The PDK used here is IHP SG13G2 with a modified .lib file: the timing, capacitance and power values were changed, while the .lef, .gds and wire RC files are unchanged. All results below are for the modified .lib, and differ from what the original PDK gives.

$ cat src/rtl/tl_sensor_cond.sv
// Sensor conditioning for a two-road traffic controller: synchronizes and debounces
// four car sensors and enforces min/max green length on the active channel.
module tl_sensor_cond #(
  parameter int unsigned DEB_CNT   = 4,
  parameter int unsigned MIN_GREEN = 8,
  parameter int unsigned MAX_GREEN = 32
) (
  input  logic       clk,
  input  logic       reset,
  input  logic       raw_a,
  input  logic       raw_al,
  input  logic       raw_b,
  input  logic       raw_bl,
  input  logic [2:0] q,
  output logic       Ta,
  output logic       Tal,
  output logic       Tb,
  output logic       Tbl,
  output logic [5:0] elapsed,
  output logic       max_cut
);

  // Channel index 0..3 = A, A-left, B, B-left, which is also q[2:1] of that green.
  logic [3:0] raw;
  logic [3:0] sync1, sync2, deb;
  logic [3:0] dcnt [4];
  logic [2:0] q_d;
  logic [5:0] cnt;
  logic       phase_new;
  logic [3:0] t;

  assign raw       = {raw_bl, raw_b, raw_al, raw_a};
  assign phase_new = (q != q_d);
  assign elapsed   = phase_new ? '0 : cnt;

  always_ff @(posedge clk or posedge reset) begin
    if (reset) begin
      sync1 <= '0;
      sync2 <= '0;
      deb   <= '0;
      for (int unsigned i = 0; i < 4; i++) dcnt[i] <= '0;
      q_d   <= '0;
      cnt   <= '0;
    end else begin
      sync1 <= raw;
      sync2 <= sync1;
      for (int unsigned i = 0; i < 4; i++) begin
        if (sync2[i] != deb[i]) begin
          if (dcnt[i] == 4'(DEB_CNT - 1)) begin
            deb[i]  <= sync2[i];
            dcnt[i] <= '0;
          end else begin
            dcnt[i] <= dcnt[i] + 4'd1;
          end
        end else begin
          dcnt[i] <= '0;
        end
      end
      q_d <= q;
      // Count starts at 1 on the edge leaving the first cycle of a phase (elapsed 0).
      if (phase_new)
        cnt <= 6'd1;
      else if (!q[0] && (cnt < 6'(MAX_GREEN - 1)))
        cnt <= cnt + 6'd1;
    end
  end

  always_comb begin
    t       = deb;
    max_cut = 1'b0;
    if (!q[0]) begin
      if (elapsed < 6'(MIN_GREEN - 1)) begin
        t[q[2:1]] = 1'b1;
      end else if (elapsed >= 6'(MAX_GREEN - 1)) begin
        t[q[2:1]] = 1'b0;
        max_cut   = 1'b1;
      end
    end
  end

  assign Ta  = t[0];
  assign Tal = t[1];
  assign Tb  = t[2];
  assign Tbl = t[3];

endmodule
$ cat config.mk
export PLATFORM = ihp-sg13g2
export DESIGN_NAME = tl_sensor_cond
export DESIGN_NICKNAME = d
export VERILOG_FILES = /design/src/rtl/tl_sensor_cond.sv
export SDC_FILE = /design/constraint.sdc
export NUM_CORES = 1
export LEC_CHECK = 0
export BUFFER_PORTS_ARGS = -buffer_cell sg13g2_buf_2
export CAP_MARGIN = 20
export CORE_ASPECT_RATIO = 1.25
export CORE_MARGIN = 24
export CORE_UTILIZATION = 40
export CTS_CLUSTER_SIZE = 4
export DETAILED_ROUTE_END_ITERATION = 10
export LIB_FILES = /design/modified/sg13g2_stdcell_typ_1p20V_25C.lib
export SYNTH_ARGS = -nofsm -noshare
export SYNTH_HDL_FRONTEND = slang
export SYNTH_SLANG_ARGS = --single-unit
$ cat constraint.sdc
create_clock -name clk -period 1.3 [get_ports clk]
set_input_delay 0.065 -clock clk [delete_from_list [all_inputs] [get_ports clk]]
set_output_delay 0.065 -clock clk [all_outputs]
set_load 0.02 [all_outputs]
$ cat ihp-sg13g2_excerpts/config.mk
# Some lines of ihp-sg13g2/config.mk
# The design's config.mk overrides what is set with ?=.
export DONT_USE_CELLS += \
sg13g2_lgcp_1 \
sg13g2_sighold \
sg13g2_slgcp_1 \
sg13g2_dfrbp_2
export IO_PLACER_V ?= Metal2
export IO_PLACER_H ?= Metal3
export CORE_MARGIN ?= 17.5
export PLACE_DENSITY ?= 0.65
export MIN_ROUTING_LAYER    ?= Metal2
export MAX_ROUTING_LAYER    ?= Metal5
$ cat ihp-sg13g2_excerpts/tech.lef
# Some lines of ihp-sg13g2/lef/sg13g2_tech.lef
LAYER Metal1
  TYPE ROUTING ;
  DIRECTION HORIZONTAL ;
  PITCH 0.42 ;
  WIDTH 0.16 ;
END Metal1
LAYER Metal2
  TYPE ROUTING ;
  DIRECTION VERTICAL ;
  PITCH 0.48 ;
  WIDTH 0.20 ;
END Metal2
LAYER Metal3
  TYPE ROUTING ;
  DIRECTION HORIZONTAL ;
  PITCH 0.42 ;
  WIDTH 0.20 ;
END Metal3
LAYER Metal4
  TYPE ROUTING ;
  DIRECTION VERTICAL ;
  PITCH 0.48 ;
  WIDTH 0.20 ;
END Metal4
LAYER Metal5
  TYPE ROUTING ;
  DIRECTION HORIZONTAL ;
  PITCH 0.42 ;
  WIDTH 0.20 ;
END Metal5
# Some lines of ihp-sg13g2/lef/sg13g2_stdcell.lef
SITE CoreSite
  CLASS CORE ;
  SIZE 0.48 BY 3.78 ;
END CoreSite
$ cat ihp-sg13g2_excerpts/setRC.tcl
# Some lines of ihp-sg13g2/setRC.tcl
# Resistance in kohm and capacitance in pF, per um of wire. Final timing uses extracted values instead.
set_layer_rc -layer Metal2 -resistance 2.53519E-03 -capacitance 1.69121E-04
set_layer_rc -layer Metal3 -resistance 1.54329E-03 -capacitance 1.82832E-04
set_layer_rc -layer Metal4 -resistance 6.31424E-04 -capacitance 1.66454E-04
set_layer_rc -layer Metal5 -resistance 6.84051E-04 -capacitance 8.57431E-05
set_wire_rc -signal -resistance 2.07259E-03 -capacitance 1.73072E-04
set_wire_rc -clock -resistance 2.48603E-03 -capacitance 1.44812E-04
$ cat ihp-sg13g2_excerpts/modified/cells.lib
/* modified .lib: these are not the original PDK's values */
/* Excerpt of the modified library that the flow read. It holds, for a selection of cell families,
   the type with the most instances after synthesis of run 1. It also covers part of the worst setup
   path after synthesis of run 1. Some of that path's arcs have their delay table, with only the
   index points near the path's slews and loads. Of an arc's conditions, only those that set its
   delay on the path are kept. The other tables are samples, cut to their first index points. Other
   cells, attributes and tables are omitted. */
/* /design/modified/sg13g2_stdcell_typ_1p20V_25C.lib (modified) */
library (sg13g2_stdcell_typ_1p20V_25C) {
  delay_model : table_lookup;
  capacitive_load_unit (1,pf);
  leakage_power_unit : "1pW";
  time_unit : "1ns";
  voltage_unit : "1V";
  nom_voltage : 1.2;
  power_lut_template (POWER_7x7ds1) {
    variable_1 : input_transition_time;
    variable_2 : total_output_net_capacitance;
  }
  lu_table_template (TIMING_DELAY_7x7ds1) {
    variable_1 : input_net_transition;
    variable_2 : total_output_net_capacitance;
  }
  power_lut_template (passive_POWER_7x1ds1) {
    variable_1 : input_transition_time;
  }
  cell (sg13g2_a21oi_1) {
    area : 9.072;
    cell_leakage_power : 74.41;
    pin (Y) {
      direction : "output";
      function : "!((A1*A2)+B1)";
      timing () {
        related_pin : "A1";
        timing_sense : negative_unate;
        timing_type : combinational;
        cell_rise (TIMING_DELAY_7x7ds1) {
          index_1 ("0.0186, 0.0966, 0.174");
          index_2 ("0.001, 0.0234, 0.039");
          values ( \
            "0.0239242, 0.0911385, 0.137055", \
            "0.0370504, 0.107693, 0.153826", \
            "0.0442357, 0.121611, 0.168331" \
          );
        }
      }
    }
    pin (A1) {
      direction : "input";
      capacitance : 0.00346601;
    }
    pin (A2) {
      direction : "input";
      capacitance : 0.00350691;
    }
    pin (B1) {
      direction : "input";
      capacitance : 0.00331003;
    }
  }
  cell (sg13g2_and2_1) {
    area : 9.072;
    cell_leakage_power : 108.712;
    pin (X) {
      direction : "output";
      function : "(A*B)";
      timing () {
        related_pin : "A";
        timing_sense : positive_unate;
        timing_type : combinational;
        cell_rise (TIMING_DELAY_7x7ds1) {
          index_1 ("0.0186, 0.0966");
          index_2 ("0.001, 0.0234");
          values ( \
            "0.0497231, 0.101311", \
            "0.0738654, 0.126184" \
          );
        }
      }
    }
    pin (A) {
      direction : "input";
      capacitance : 0.00254256;
    }
    pin (B) {
      direction : "input";
      capacitance : 0.00253612;
    }
  }
  cell (sg13g2_dfrbpq_1) {
    area : 48.9888;
    cell_leakage_power : 321.625;
    pin (Q) {
      direction : "output";
      function : "IQ";
      timing () {
        related_pin : "CLK";
        timing_sense : non_unate;
        timing_type : rising_edge;
        cell_rise (TIMING_DELAY_7x7ds1) {
          index_1 ("0.0186, 0.0966");
          index_2 ("0.001, 0.0234, 0.039");
          values ( \
            "0.109418, 0.155089, 0.18541", \
            "0.135718, 0.181791, 0.212194" \
          );
        }
      }
    }
    pin (CLK) {
      direction : "input";
      capacitance : 0.00310204;
      internal_power () {
        rise_power (passive_POWER_7x1ds1) {
          index_1 ("0.0186, 0.0966");
          values ( \
            "0.00938978, 0.00906142" \
          );
        }
      }
    }
    pin (D) {
      direction : "input";
      capacitance : 0.00158997;
    }
    pin (RESET_B) {
      direction : "input";
      capacitance : 0.00569706;
    }
    ff (IQ,IQN) {
      clear : "RESET_B'";
      clocked_on : "CLK";
      next_state : "D";
    }
  }
  cell (sg13g2_inv_1) {
    area : 5.4432;
    cell_leakage_power : 54.8128;
    pin (Y) {
      direction : "output";
      function : "!(A)";
      timing () {
        related_pin : "A";
        timing_sense : negative_unate;
        timing_type : combinational;
        cell_rise (TIMING_DELAY_7x7ds1) {
          index_1 ("0.0186, 0.0966, 0.174");
          index_2 ("0.001, 0.0234, 0.039");
          values ( \
            "0.0146009, 0.0602768, 0.0909773", \
            "0.0282817, 0.0904391, 0.122363", \
            "0.0351161, 0.114331, 0.149978" \
          );
        }
      }
    }
    pin (A) {
      direction : "input";
      capacitance : 0.00289612;
    }
  }
  cell (sg13g2_mux2_1) {
    area : 18.144;
    cell_leakage_power : 142.877;
    pin (X) {
      direction : "output";
      function : "(!S*A0)+(S*A1)";
      timing () {
        related_pin : "A0";
        timing_sense : positive_unate;
        timing_type : combinational;
        cell_rise (TIMING_DELAY_7x7ds1) {
          index_1 ("0.0186, 0.0966");
          index_2 ("0.001, 0.0234");
          values ( \
            "0.0451022, 0.0854183", \
            "0.0653764, 0.105882" \
          );
        }
      }
    }
    pin (A0) {
      direction : "input";
      capacitance : 0.00394838;
    }
    pin (A1) {
      direction : "input";
      capacitance : 0.00409615;
    }
    pin (S) {
      direction : "input";
      capacitance : 0.00717144;
    }
  }
  cell (sg13g2_nand2_1) {
    area : 7.2576;
    cell_leakage_power : 53.6221;
    pin (Y) {
      direction : "output";
      function : "!(A*B)";
    }
    pin (A) {
      direction : "input";
      capacitance : 0.00438661;
    }
    pin (B) {
      direction : "input";
      capacitance : 0.00452674;
    }
  }
  cell (sg13g2_nand3_1) {
    area : 9.072;
    pin (Y) {
      direction : "output";
      function : "!(A*B*C)";
      timing () {
        related_pin : "C";
        timing_sense : negative_unate;
        timing_type : combinational;
        cell_fall (TIMING_DELAY_7x7ds1) {
          index_1 ("0.0186, 0.0966");
          index_2 ("0.0234, 0.039");
          values ( \
            "0.128984, 0.191247", \
            "0.149921, 0.212518" \
          );
        }
      }
    }
    pin (A) {
      direction : "input";
      capacitance : 0.00437725;
    }
    pin (B) {
      direction : "input";
      capacitance : 0.00457442;
    }
    pin (C) {
      direction : "input";
      capacitance : 0.00452834;
    }
  }
  cell (sg13g2_nor2_1) {
    area : 7.2576;
    cell_leakage_power : 77.1189;
    pin (Y) {
      direction : "output";
      function : "!(A+B)";
      internal_power () {
        related_pin : "B";
        rise_power (POWER_7x7ds1) {
          index_1 ("0.0186, 0.0966");
          index_2 ("0.001, 0.0234, 0.039");
          values ( \
            "0.00120234, 0.00142722, 0.00142857", \
            "0.00115744, 0.00129088, 0.00131" \
          );
        }
      }
    }
    pin (A) {
      direction : "input";
      capacitance : 0.00383126;
    }
    pin (B) {
      direction : "input";
      capacitance : 0.00367802;
    }
  }
  cell (sg13g2_nor2_2) {
    area : 10.8864;
    pin (Y) {
      direction : "output";
      function : "!(A+B)";
      timing () {
        related_pin : "A";
        timing_sense : negative_unate;
        timing_type : combinational;
        cell_rise (TIMING_DELAY_7x7ds1) {
          index_1 ("0.174, 0.3294");
          index_2 ("0.001, 0.0234");
          values ( \
            "0.0365493, 0.0787577", \
            "0.0434342, 0.0972567" \
          );
        }
      }
    }
    pin (A) {
      direction : "input";
      capacitance : 0.00731218;
    }
    pin (B) {
      direction : "input";
      capacitance : 0.00706144;
    }
  }
  cell (sg13g2_o21ai_1) {
    area : 9.072;
    cell_leakage_power : 74.7176;
    pin (Y) {
      direction : "output";
      function : "!((A1+A2)*B1)";
      timing () {
        related_pin : "A1";
        timing_sense : negative_unate;
        timing_type : combinational;
        cell_fall (TIMING_DELAY_7x7ds1) {
          index_1 ("0.0186, 0.0966");
          index_2 ("0.001, 0.0234, 0.039");
          values ( \
            "0.0264153, 0.0805889, 0.117475", \
            "0.041731, 0.100636, 0.137789" \
          );
        }
      }
    }
    pin (A1) {
      direction : "input";
      capacitance : 0.00428187;
    }
    pin (A2) {
      direction : "input";
      capacitance : 0.00424256;
    }
    pin (B1) {
      direction : "input";
      capacitance : 0.00407623;
    }
  }
  cell (sg13g2_xnor2_1) {
    area : 14.5152;
    cell_leakage_power : 208.401;
    pin (Y) {
      direction : "output";
      function : "!(A^B)";
      timing () {
        related_pin : "B";
        timing_sense : positive_unate;
        timing_type : combinational;
        when : "A";
        cell_rise (TIMING_DELAY_7x7ds1) {
          index_1 ("0.0186, 0.0966, 0.174");
          index_2 ("0.001, 0.0234, 0.039");
          values ( \
            "0.0326745, 0.0647501, 0.0852979", \
            "0.0481589, 0.0809578, 0.101697", \
            "0.0584059, 0.0916339, 0.112472" \
          );
        }
      }
      internal_power () {
        related_pin : "B";
        rise_power (POWER_7x7ds1) {
          index_1 ("0.0186, 0.0966");
          index_2 ("0.001, 0.0234, 0.039");
          values ( \
            "0.00405688, 0.00404002, 0.00394798", \
            "0.00388491, 0.00396531, 0.00394577" \
          );
        }
      }
    }
    pin (A) {
      direction : "input";
      capacitance : 0.00725211;
    }
    pin (B) {
      direction : "input";
      capacitance : 0.00656392;
    }
  }
}
The following results are with the modified .lib, not the original.
The excerpt's cells in the synthesized netlist of run 1 --
Instances and area:
- dfrbpq_1 | number 37, total area 1812.6 sq um
- nor2_1 | number 23, total area 166.9 sq um
- xnor2_1 | number 12, total area 174.2 sq um
- o21ai_1 | number 10, total area 90.7 sq um
- and2_1 | number 9, total area 81.6 sq um
- a21oi_1 | number 8, total area 72.6 sq um
- nand2_1 | number 7, total area 50.8 sq um
- inv_1 | number 7, total area 38.1 sq um
- nand3_1 | number 6, total area 54.4 sq um
- mux2_1 | number 4, total area 72.6 sq um
- nor2_2 | number 1, total area 10.9 sq um
- types not in the excerpt (8) | number 23, total area 239.5 sq um
- total | number 147, total area 2864.9 sq um

Worst setup path after synthesis of run 1, arc by arc --
No wires, ideal clock.
Start of the path: path type register -> output, launch clock arrival 0.0000 ns
Arc by arc:
- dfrbpq_1 | arc CLK -> Q, edges rise -> rise, input transition 0.0000 ns, fanout 1, load 0.0066 pF, arc delay 0.1145 ns, arrival at the output 0.1145 ns
- xnor2_1 | arc B -> Y, edges rise -> rise, input transition 0.0270 ns, fanout 2, load 0.0073 pF, arc delay 0.0434 ns, arrival at the output 0.1579 ns
- nand3_1 | arc C -> Y, edges rise -> fall, input transition 0.0436 ns, fanout 8, load 0.0325 pF, arc delay 0.1721 ns, arrival at the output 0.3300 ns
- nor2_2 | arc A -> Y, edges fall -> rise, input transition 0.1898 ns, fanout 4, load 0.0177 pF, arc delay 0.0696 ns, arrival at the output 0.3996 ns
- o21ai_1 | arc A1 -> Y, edges rise -> fall, input transition 0.0524 ns, fanout 1, load 0.0200 pF, arc delay 0.0808 ns, arrival at the output 0.4803 ns
At the end point: arrival time 0.4803 ns, required time 1.2350 ns, path slack 0.7547 ns

The following results are with the modified .lib, not the original.
==> metrics.csv, run 1 <==
metric;value;unit
warnings from Yosys;1;
Synth Area per Inst;19.5;sq um
Syn-to-layout area delta;16.8;%
Critical Path AT;950;ps
iteration count of the initial detailed-routing pass;4;
Die ar.;17600;sq um
initial core utilization;0.419;
R2R setup slack;720;ps
Final Hold Fails;0;
RR Endpoint;cnt[3];
final setup vio count;0;
largest fanout on the critical path;8;
max-slew violations;0;
Cells after Synth;147;
DRT iter0 DRCs;64;
global placement routability congestion;0.523;
# Post-CTS Setup Buffers;0;
ratio of cells with drive above 1 in the final layout;0.152;
crit path launch type;input pin;
Avg WL per Cell;21.5;microns
Power Dens Cells;713;nW/um^2
antenna viol nets, final;0;
Reg clk slew, reported paths;30;ps
Worst EP required;1240;ps
initial antenna violation count;0;
area share of the largest cell type after synthesis;0.633;
detailed-route wire length;4100;microns
Metal2 Routed Length;2210;microns
shortest period the worst path allows;1020;ps
Post-Synthesis Cell Area;2860;sq um
CP Capture Type;primary output;
Fin Setup TNS;0;ps
top cells by area in the synthesized netlist;dfrbpq_1, xnor2_1, nor2_1;
post-synthesis net count;156;
largest area contributor in the netlist;dfrbpq_1;
clock sinks;37;
number of global-route vias before repair;1123;
Top-Level Pins;20;
status;finished clean;
first-pass GRT wire length;6680;microns
Metal3 wire length;1880;microns
Tapcells;0;
Final period util;0.782;
htree depth;3;
Yosys reg bits;37;
worst hold path class;input pin to async pin;
worst slew pin tran;245;ps
Skew-Pair Late Insertion Delay;200;ps
Max Cap Violations;0;
LEAKAGE;148;nW
Die W;124;microns
Worst Skew;1.90;ps
Multi-input gate area;1010;sq um
fin nets;199;
routed wl Metal4;9;microns
DRC;0;
Post-synth top flop;dfrbpq_1;
final core utilization;0.490;
VDD IR max;0.00384;V
R2R cell count;4;
die height;143;microns
PortBufs;19;
Via Count;1125;
Synth top cells by count;dfrbpq_1, nor2_1, nor3_1, xnor2_1, o21ai_1;
total CTS buffers;9;
core area;6840;sq um
RR Startpoint;cnt[5];
RSZ-0062 raised after global routing;no;
sequential share of the synthesized area;0.633;
max-fanout violation count;0;
post-DP HPWL;3240;microns
vias per cell;5.89;
storage element area;1810;sq um
largest net degree at the start of global routing;9;
n_diodes;0;
critical path class;input pin to primary output;
CTS tree;done;
gr ovfl total;0;
site row count;24;
root buffer cell;buf_4;
Slew headroom;0.902;
Tot GR Track Use;0.0351;
Fill cells;382;
Max Freq;0.984;GHz
post-synth cell types;19;
Clock Path Buffers;2;
most frequent cell after synthesis;dfrbpq_1;
## per-stage QoR
step	total power, W	cells	instance area [sq um]	hold slack [ps]	worst slack [ps]
after floorplan	0.00185	147	2860	87.6	610
after global placement	0.00195	172	3080	128	622
after detailed placement	0.00197	172	3080	129	605
after CTS	0.00241	191	3350	112	280
after global routing	0.00252	191	3350	112	211
final	0.00239	191	3350	111	283
## kinds of logic (layout without fill, tap and decap cells)
logic type,Yosys count,count (layout),share of synthesized area
and+or+nand+nor,66,66,0.196
DFF,37,37,0.633
AOI/OAI and AO/OA,18,18,0.0570
xor gates and xnor gates,15,15,0.0760
buffers and inverters,7,51,0.0133
muxes,4,4,0.0253
## registers in the layout (all words and copies together), names as in the netlist
| register | count |
|---|---|
| dcnt | 16 |
| sync2 | 4 |
| q_d | 3 |
| deb | 4 |
| cnt | 6 |
| sync1 | 4 |
## layout make-up
cell class	count	share of cell area
flip-flops and latches	37	0.541
inverters	7	0.0114
clock buffers	12	0.0455
multi-input cells	103	0.303
repair buffers	32	0.0986
## layout by cell type, fill, tap and decap left out
| master | instances |
|---|---|
| buf_2 | 19 |
| nor2_1 | 23 |
| inv_1 | 7 |
| a21oi_1 | 8 |
| buf_4 | 9 |
| nor2b_1 | 1 |
| nand4_1 | 1 |
| nor4_1 | 1 |
| nand2b_1 | 2 |
| nand3b_1 | 1 |
| dlygate4sd3_1 | 7 |
| nor3_1 | 12 |
| and3_1 | 2 |
| xor2_1 | 3 |
| nor2_2 | 1 |
| buf_1 | 9 |
| dfrbpq_1 | 37 |
| xnor2_1 | 12 |
| o21ai_1 | 10 |
| mux2_1 | 4 |
| and2_1 | 9 |
| nand3_1 | 6 |
| nand2_1 | 7 |
## layer usage
metal,GRT usage,vias up,part of all wire
Metal5,0,-,0
Metal4,0,0,0.0022
Metal3,0.0551,6,0.46
Metal2,0.0899,504,0.54
Metal1,-,615,-
## critical path, stage by stage
cell	delay [ps]
dlygate4sd3_1	310
buf_2	90
xnor2_1	50
nand3_1	210
nor2_2	80
o21ai_1	50
buf_2	90
## how the worst max path moves through the flow
stage	start	end	cells after the start
6_report	q[0]	Ta	7
2_1_floorplan	reset	cnt[0]	1
5_1_grt	q[1]	Ta	7
4_1_cts	q[1]	Ta	7
3_3_place_gp	reset	cnt[3]	4
3_5_place_dp	q[1]	Ta	6
## timing repair
action,4_1_cts,5_1_grt
endpoints found under the setup margin,0,0
resized for setup,0,0
hold buffers,7,0
endpoints found under the hold margin,7,0
## power breakdown
group	switching, W	total (W)	internal, W
Sequential	0.000128	0.00163	0.00151
Clock	0.000276	0.000430	0.000154
Combinational	0.000222	0.000323	0.000101
Note: power is estimated with default switching activity, not from simulation.
==> inputs of run 2 (changes only) <==
==> constraint.sdc (replaced) <==
create_clock -name clk -period 0.9 [get_ports clk]
set_input_delay 0.045 -clock clk [delete_from_list [all_inputs] [get_ports clk]]
set_output_delay 0.045 -clock clk [all_outputs]
set_load 0.02 [all_outputs]
The following results are with the modified .lib, not the original.
==> run 2 against run 1 <==
Hold slack lost 79 ps. Combinational power is 47% higher. Final area up 0.81%. Critical path depth fell by 2. Cell count rose by 1.0%. Register-to-register slack got worse by 450 ps. First-iteration DRC count up 58%.
==> metrics.csv, run 2 (synthesis results as in run 1) <==
metric;value;unit;change
status;finished clean;;unchanged
DRT iter0 DRCs;101;;was 64
switch share;0.268;;was 0.262
Largest Register;dcnt;;unchanged
slowest stage delay, CP;160;ps;was 310 ps
Power Dens Cells;1030;nW/um^2;was 713 nW/um^2
Max Freq;1.22;GHz;
Final period util;0.914;;
Avg WL per Cell;22.7;microns;was 21.5 microns
crit path launch type;flop;;was input pin
Reg clk slew, reported paths;40;ps;was 30 ps
most common cell after layout, fill and taps aside;dfrbpq_1;;unchanged
CP Capture Type;primary output;;unchanged
worst slew pin tran;201;ps;was 245 ps
Skew-Pair Late Insertion Delay;200;ps;about the same
CP most frequent cell;o21ai_1;;was buf_2
post-DP HPWL;3250;microns;was 3240 microns
max-slew violations;0;;unchanged
antenna viol nets, final;0;;unchanged
initial core utilization;0.419;;unchanged
Metal3 wire length;2010;microns;was 1880 microns
VDD IR max;0.00511;V;was 0.00384 V
detailed-route wire length;4380;microns;was 4100 microns
Die ar.;17600;sq um;unchanged
DRC;0;;unchanged
PortBufs;19;;unchanged
Syn-to-layout area delta;17.8;%;was 16.8%
gr ovfl total;0;;unchanged
Metal2 Routed Length;2290;microns;was 2210 microns
ratio of cells with drive above 1 in the final layout;0.171;;was 0.152
n_diodes;0;;unchanged
iteration count of the initial detailed-routing pass;4;;unchanged
Critical Path AT;780;ps;was 950 ps
Die W;124;microns;unchanged
max reg flops;16;;unchanged
CP max-delay cell;dfrbpq_1;;was dlygate4sd3_1
area of placed instances;3090;sq um;was 3080 sq um
P_sw;0.000932;W;was 0.000626 W
critical path class;flop to primary output;;was input pin to primary output
die height;143;microns;unchanged
root buffer cell;buf_4;;unchanged
Via Count;1156;;was 1125
Clock Path Buffers;2;;unchanged
Final Cell Area;3370;sq um;was 3350 sq um
highest routed layer;Metal4;;unchanged
max-fanout violation count;0;;unchanged
global placement routability congestion;0.522;;was 0.523
Tapcells;0;;unchanged
Max Cap Violations;0;;unchanged
most frequent cells in the layout;dfrbpq_1, nor2_1, buf_2;;unchanged
combinational power share;0.136;;about the same
CTS tree;done;;unchanged
Worst EP required;850;ps;was 1240 ps
Clock power frac;0.184;;was 0.180
RSZ-0062 raised after global routing;no;;unchanged
routed wl Metal4;78;microns;was 9 microns
largest net degree at the start of global routing;9;;unchanged
Tot GR Track Use;0.0379;;was 0.0351
Largest regs;dcnt (16), cnt (6);;unchanged
core area;6840;sq um;unchanged
site row count;24;;unchanged
first-pass GRT wire length;7200;microns;was 6680 microns
initial antenna violation count;0;;unchanged
Worst Skew;3.38;ps;was 1.90 ps
clock sinks;37;;unchanged
number of global-route vias before repair;1215;;was 1123
worst hold path class;input pin to async pin;;unchanged
fin nets;201;;was 199
htree depth;3;;unchanged
final setup vio count;0;;unchanged
largest fanout on the critical path;5;;was 8
shortest period the worst path allows;822;ps;
Sequential Power Share;0.680;;was 0.684
Top-Level Pins;20;;unchanged
vias per cell;5.99;;was 5.89
Fin Setup TNS;0;ps;unchanged
total CTS buffers;9;;unchanged
Final Hold Fails;0;;unchanged
critical-path cell list;and3_1 > a21oi_1 > o21ai_1 > o21ai_1 > buf_2;;was dlygate4sd3_1 > buf_2 > xnor2_1 > nand3_1 > nor2_2 > o21ai_1 > buf_2
LEAKAGE;147;nW;was 148 nW
P_int;0.00255;W;was 0.00176 W
Slew headroom;0.920;;was 0.902
## run 2: power by group through the flow
stage          sequential [W]  clock, W  combinational (W)
2_1_floorplan         0.00234         0           0.000329
3_3_place_gp          0.00237         0           0.000439
3_5_place_dp          0.00238         0           0.000465
4_1_cts               0.00236  0.000660           0.000482
5_1_grt               0.00239  0.000735           0.000541
6_report              0.00237  0.000638           0.000474
## run 2: worst max-delay path: cells and delay by family, from the launching register on
kind / cells / cell delay (ps)
and+or+nand+nor: 1 / 130
buffers and inverters: 1 / 90
AOI/OAI and AO/OA: 3 / 200
DFF: 1 / 160
## run 2: area by class of cell
cell class | instances | area (sq um)
multi-input combinational | 103 | 1010
sequential | 37 | 1810
inverter | 7 | 38.1
fill | 387 | 3460
clock buffer | 12 | 152
timing repair buffer | 34 | 356
## run 2: final timing paths
check / endpoint / slack (ps) / cells after the start / startpoint
min in group clk: cnt[2] / 60 / 4 / q[0]
setup reg to reg: cnt[3] / 270 / 4 / q_d[1]
hold / removal: sync1[2] / 30 / 2 / reset
hold reg to reg: sync2[0] / 130 / 0 / sync1[0]
setup / recovery: Ta / 80 / 5 / cnt[2]
max in group asynchronous: deb[3] / 580 / 4 / reset
## run 2: through the flow
step | hold slack [ps] | util | cells | setup slack (ps) | total power [W]
CTS | 26.8 | 0.491 | 191 | 10.5 | 0.00351
floorplan | 67.6 | - | 147 | 230 | 0.00267
global route | 21.7 | 0.494 | 193 | 10.3 | 0.00366
finish | 31.5 | 0.494 | 193 | 77.8 | 0.00348
detailed placement | 117 | 0.452 | 172 | 228 | 0.00285
global placement | 117 | 0.452 | 172 | 266 | 0.00281
## run 2: repair_timing
item | 4_1_cts | 5_1_grt
hold buffers | 7 | 0
resized for setup | 0 | 1
setup buffers | 0 | 2
setup endpoints to repair | 0 | 5
endpoints found under the hold margin | 7 | 0
## run 2: per-layer routing
layer | track usage | up-vias
Metal1 | - | 611
Metal2 | 0.0980 | 524
Metal3 | 0.0589 | 21
Metal4 | 0 | 0
Metal5 | 0 | -
==> inputs of run 3 (changes only) <==
--- a/config.mk
+++ b/config.mk
@@ -9,7 +9,7 @@
 export CAP_MARGIN = 20
 export CORE_ASPECT_RATIO = 1.25
 export CORE_MARGIN = 24
-export CORE_UTILIZATION = 40
+export CORE_UTILIZATION = 30
 export CTS_CLUSTER_SIZE = 4
 export DETAILED_ROUTE_END_ITERATION = 10
 export LIB_FILES = /design/modified/sg13g2_stdcell_typ_1p20V_25C.lib
The following results are with the modified .lib, not the original.
==> run 3 against run 2 <==
Sequential share of layout area is 0.14 points lower. First-iteration DRC count is 44% lower. Combinational power hardly changed. Die area is 21% higher. Clock power hardly changed. Fmax hardly changed. Hold slack better by 3.3 ps. Global-route usage is 0.62 points lower. Register-to-register slack better by 40 ps. Non-clock buffer count stayed put. Critical path depth stayed put. Setup slack better by 0.71 ps. Critical endpoint unchanged. Largest cell class unchanged. Highest routed layer unchanged.
==> metrics.csv, run 3 (synthesis results as in run 1) <==
metric;value;unit;change
status;finished clean;;unchanged
Slew headroom;0.921;;was 0.920
Die ar.;21300;sq um;was 17600 sq um
Tot GR Track Use;0.0316;;was 0.0379
Clock power frac;0.183;;was 0.184
Die W;135;microns;was 124 microns
Fill cells;588;;was 387
Largest Register;dcnt;;unchanged
Final Hold Fails;0;;unchanged
vias per cell;5.63;;was 5.99
global placement routability congestion;0.453;;was 0.522
most common cell after layout, fill and taps aside;dfrbpq_1;;unchanged
first-pass GRT wire length;7160;microns;was 7200 microns
Crit. Startpoint;q_d[1];;was cnt[2]
P_int;0.00255;W;about the same
combinational power share;0.136;;about the same
Via Count;1086;;was 1156
largest fanout on the critical path;6;;was 5
Clock Path Buffers;2;;unchanged
DRC;0;;unchanged
site row count;28;;was 24
Worst Skew;2.57;ps;was 3.38 ps
Tapcells;0;;unchanged
number of global-route vias before repair;1136;;was 1215
Max Cap Violations;0;;unchanged
crit path launch type;flop;;unchanged
VDD IR max;0.00684;V;was 0.00511 V
max-slew violations;0;;unchanged
P_sw;0.000922;W;was 0.000932 W
worst hold path class;input pin to async pin;;unchanged
post-DP HPWL;3200;microns;was 3250 microns
htree depth;3;;unchanged
root buffer cell;buf_4;;unchanged
Syn-to-layout area delta;18.0;%;was 17.8%
worst slew pin tran;199;ps;was 201 ps
Largest regs;dcnt (16), cnt (6);;unchanged
critical path class;flop to primary output;;unchanged
R2R cell count;4;;unchanged
shortest period the worst path allows;822;ps;about the same
final setup vio count;0;;unchanged
RSZ-0062 raised after global routing;no;;unchanged
CP endpoint;Ta;;unchanged
antenna viol nets, final;0;;unchanged
die height;157;microns;was 143 microns
final core utilization;0.366;;was 0.494
RR Startpoint;cnt[5];;was q_d[1]
CP Capture Type;primary output;;unchanged
clock sinks;37;;unchanged
core area;9250;sq um;was 6840 sq um
detailed-route wire length;4330;microns;was 4380 microns
CTS tree;done;;unchanged
hold slack final;34.8;ps;was 31.5 ps
Skew-Pair Late Insertion Delay;200;ps;about the same
max reg flops;16;;unchanged
Top-Level Pins;20;;unchanged
most frequent cells in the layout;dfrbpq_1, nor2_1, buf_2;;unchanged
Fin Setup TNS;0;ps;unchanged
Sequential Power Share;0.681;;was 0.680
ratio of cells with drive above 1 in the final layout;0.176;;was 0.171
PortBufs;19;;unchanged
Worst EP required;850;ps;about the same
LEAKAGE;235;nW;was 147 nW
fin nets;201;;unchanged
initial antenna violation count;0;;unchanged
gr ovfl total;0;;unchanged
Max Freq;1.22;GHz;about the same
Final period util;0.913;;was 0.914
Avg WL per Cell;22.4;microns;was 22.7 microns
iteration count of the initial detailed-routing pass;4;;unchanged
total CTS buffers;9;;unchanged
Power Dens Cells;1030;nW/um^2;about the same
Critical Path AT;780;ps;about the same
largest net degree at the start of global routing;9;;unchanged
RR Endpoint;cnt[3];;unchanged
n_diodes;0;;unchanged
Reg clk slew, reported paths;40;ps;about the same
switch share;0.266;;was 0.268
Total Power;0.00347;W;was 0.00348 W
DRT iter0 DRCs;57;;was 101
initial core utilization;0.310;;was 0.419
R2R setup slack;310;ps;was 270 ps
max-fanout violation count;0;;unchanged
[run 3: cell count changes in the layout (fill, tap and decap cells not counted)]
cell and change:
buf_2 +1, dfrbpq_1 +1, a21oi_1 -1, dfrbpq_2 -1
a21oi_2 +1, buf_1 -1
[run 3: power groups by stage]
stage | combinational, W | sequential, W | clock (W)
floorplan | 0.000329 | 0.00234 | 0
global placement | 0.000468 | 0.00238 | 0
detailed placement | 0.000473 | 0.00238 | 0
CTS | 0.000488 | 0.00237 | 0.000665
global route | 0.000551 | 0.00240 | 0.000731
finish | 0.000473 | 0.00236 | 0.000635
[run 3: area by class of cell]
cell class                      instances  area, sq um  area share
Clock buffer                           12          152      0.0451
Multi-Input combinational cell        103         1020       0.302
Timing Repair Buffer                   34          357       0.106
Sequential cell                        37         1810       0.536
Inverter                                7         38.1      0.0113
[run 3: worst min path at each step]
stage,depth (start not counted),endpoint,slack [ps]
2_1_floorplan,0,q_d[0],70
3_3_place_gp,1,sync1[3],120
5_1_grt,2,dcnt[1],20
3_5_place_dp,1,sync1[3],120
4_1_cts,2,dcnt[1],30
6_report,2,dcnt[0],30
[run 3: timing repair]
item | CTS | global route
setup buffers | 0 | 3
hold buffers | 7 | 0
gates resized for setup | 0 | 1
endpoints found under the hold margin | 7 | 0
endpoints found under the setup margin | 0 | 4
[run 3: worst max-delay path, stage by stage (launching register included)]
cell,delay [ps]
dfrbpq_1,130
xnor2_1,50
nand3_1,170
nor2_2,80
o21ai_1,60
buf_2,90
[run 3: per-layer routing]
metal | track usage | wire length (microns)
Metal2 | 0.0807 | 2340
Metal3 | 0.0494 | 1930
Metal4 | 0 | 49
Metal5 | 0 | 0
[run 3: metrics by stage]
step | cell area (sq um) | instances | worst slack (ps)
floorplan | 2860 | 147 | 230
global placement | 3090 | 171 | 235
detailed placement | 3090 | 171 | 228
CTS | 3350 | 190 | 20.6
global route | 3380 | 193 | 6.26
finish | 3380 | 193 | 78.5
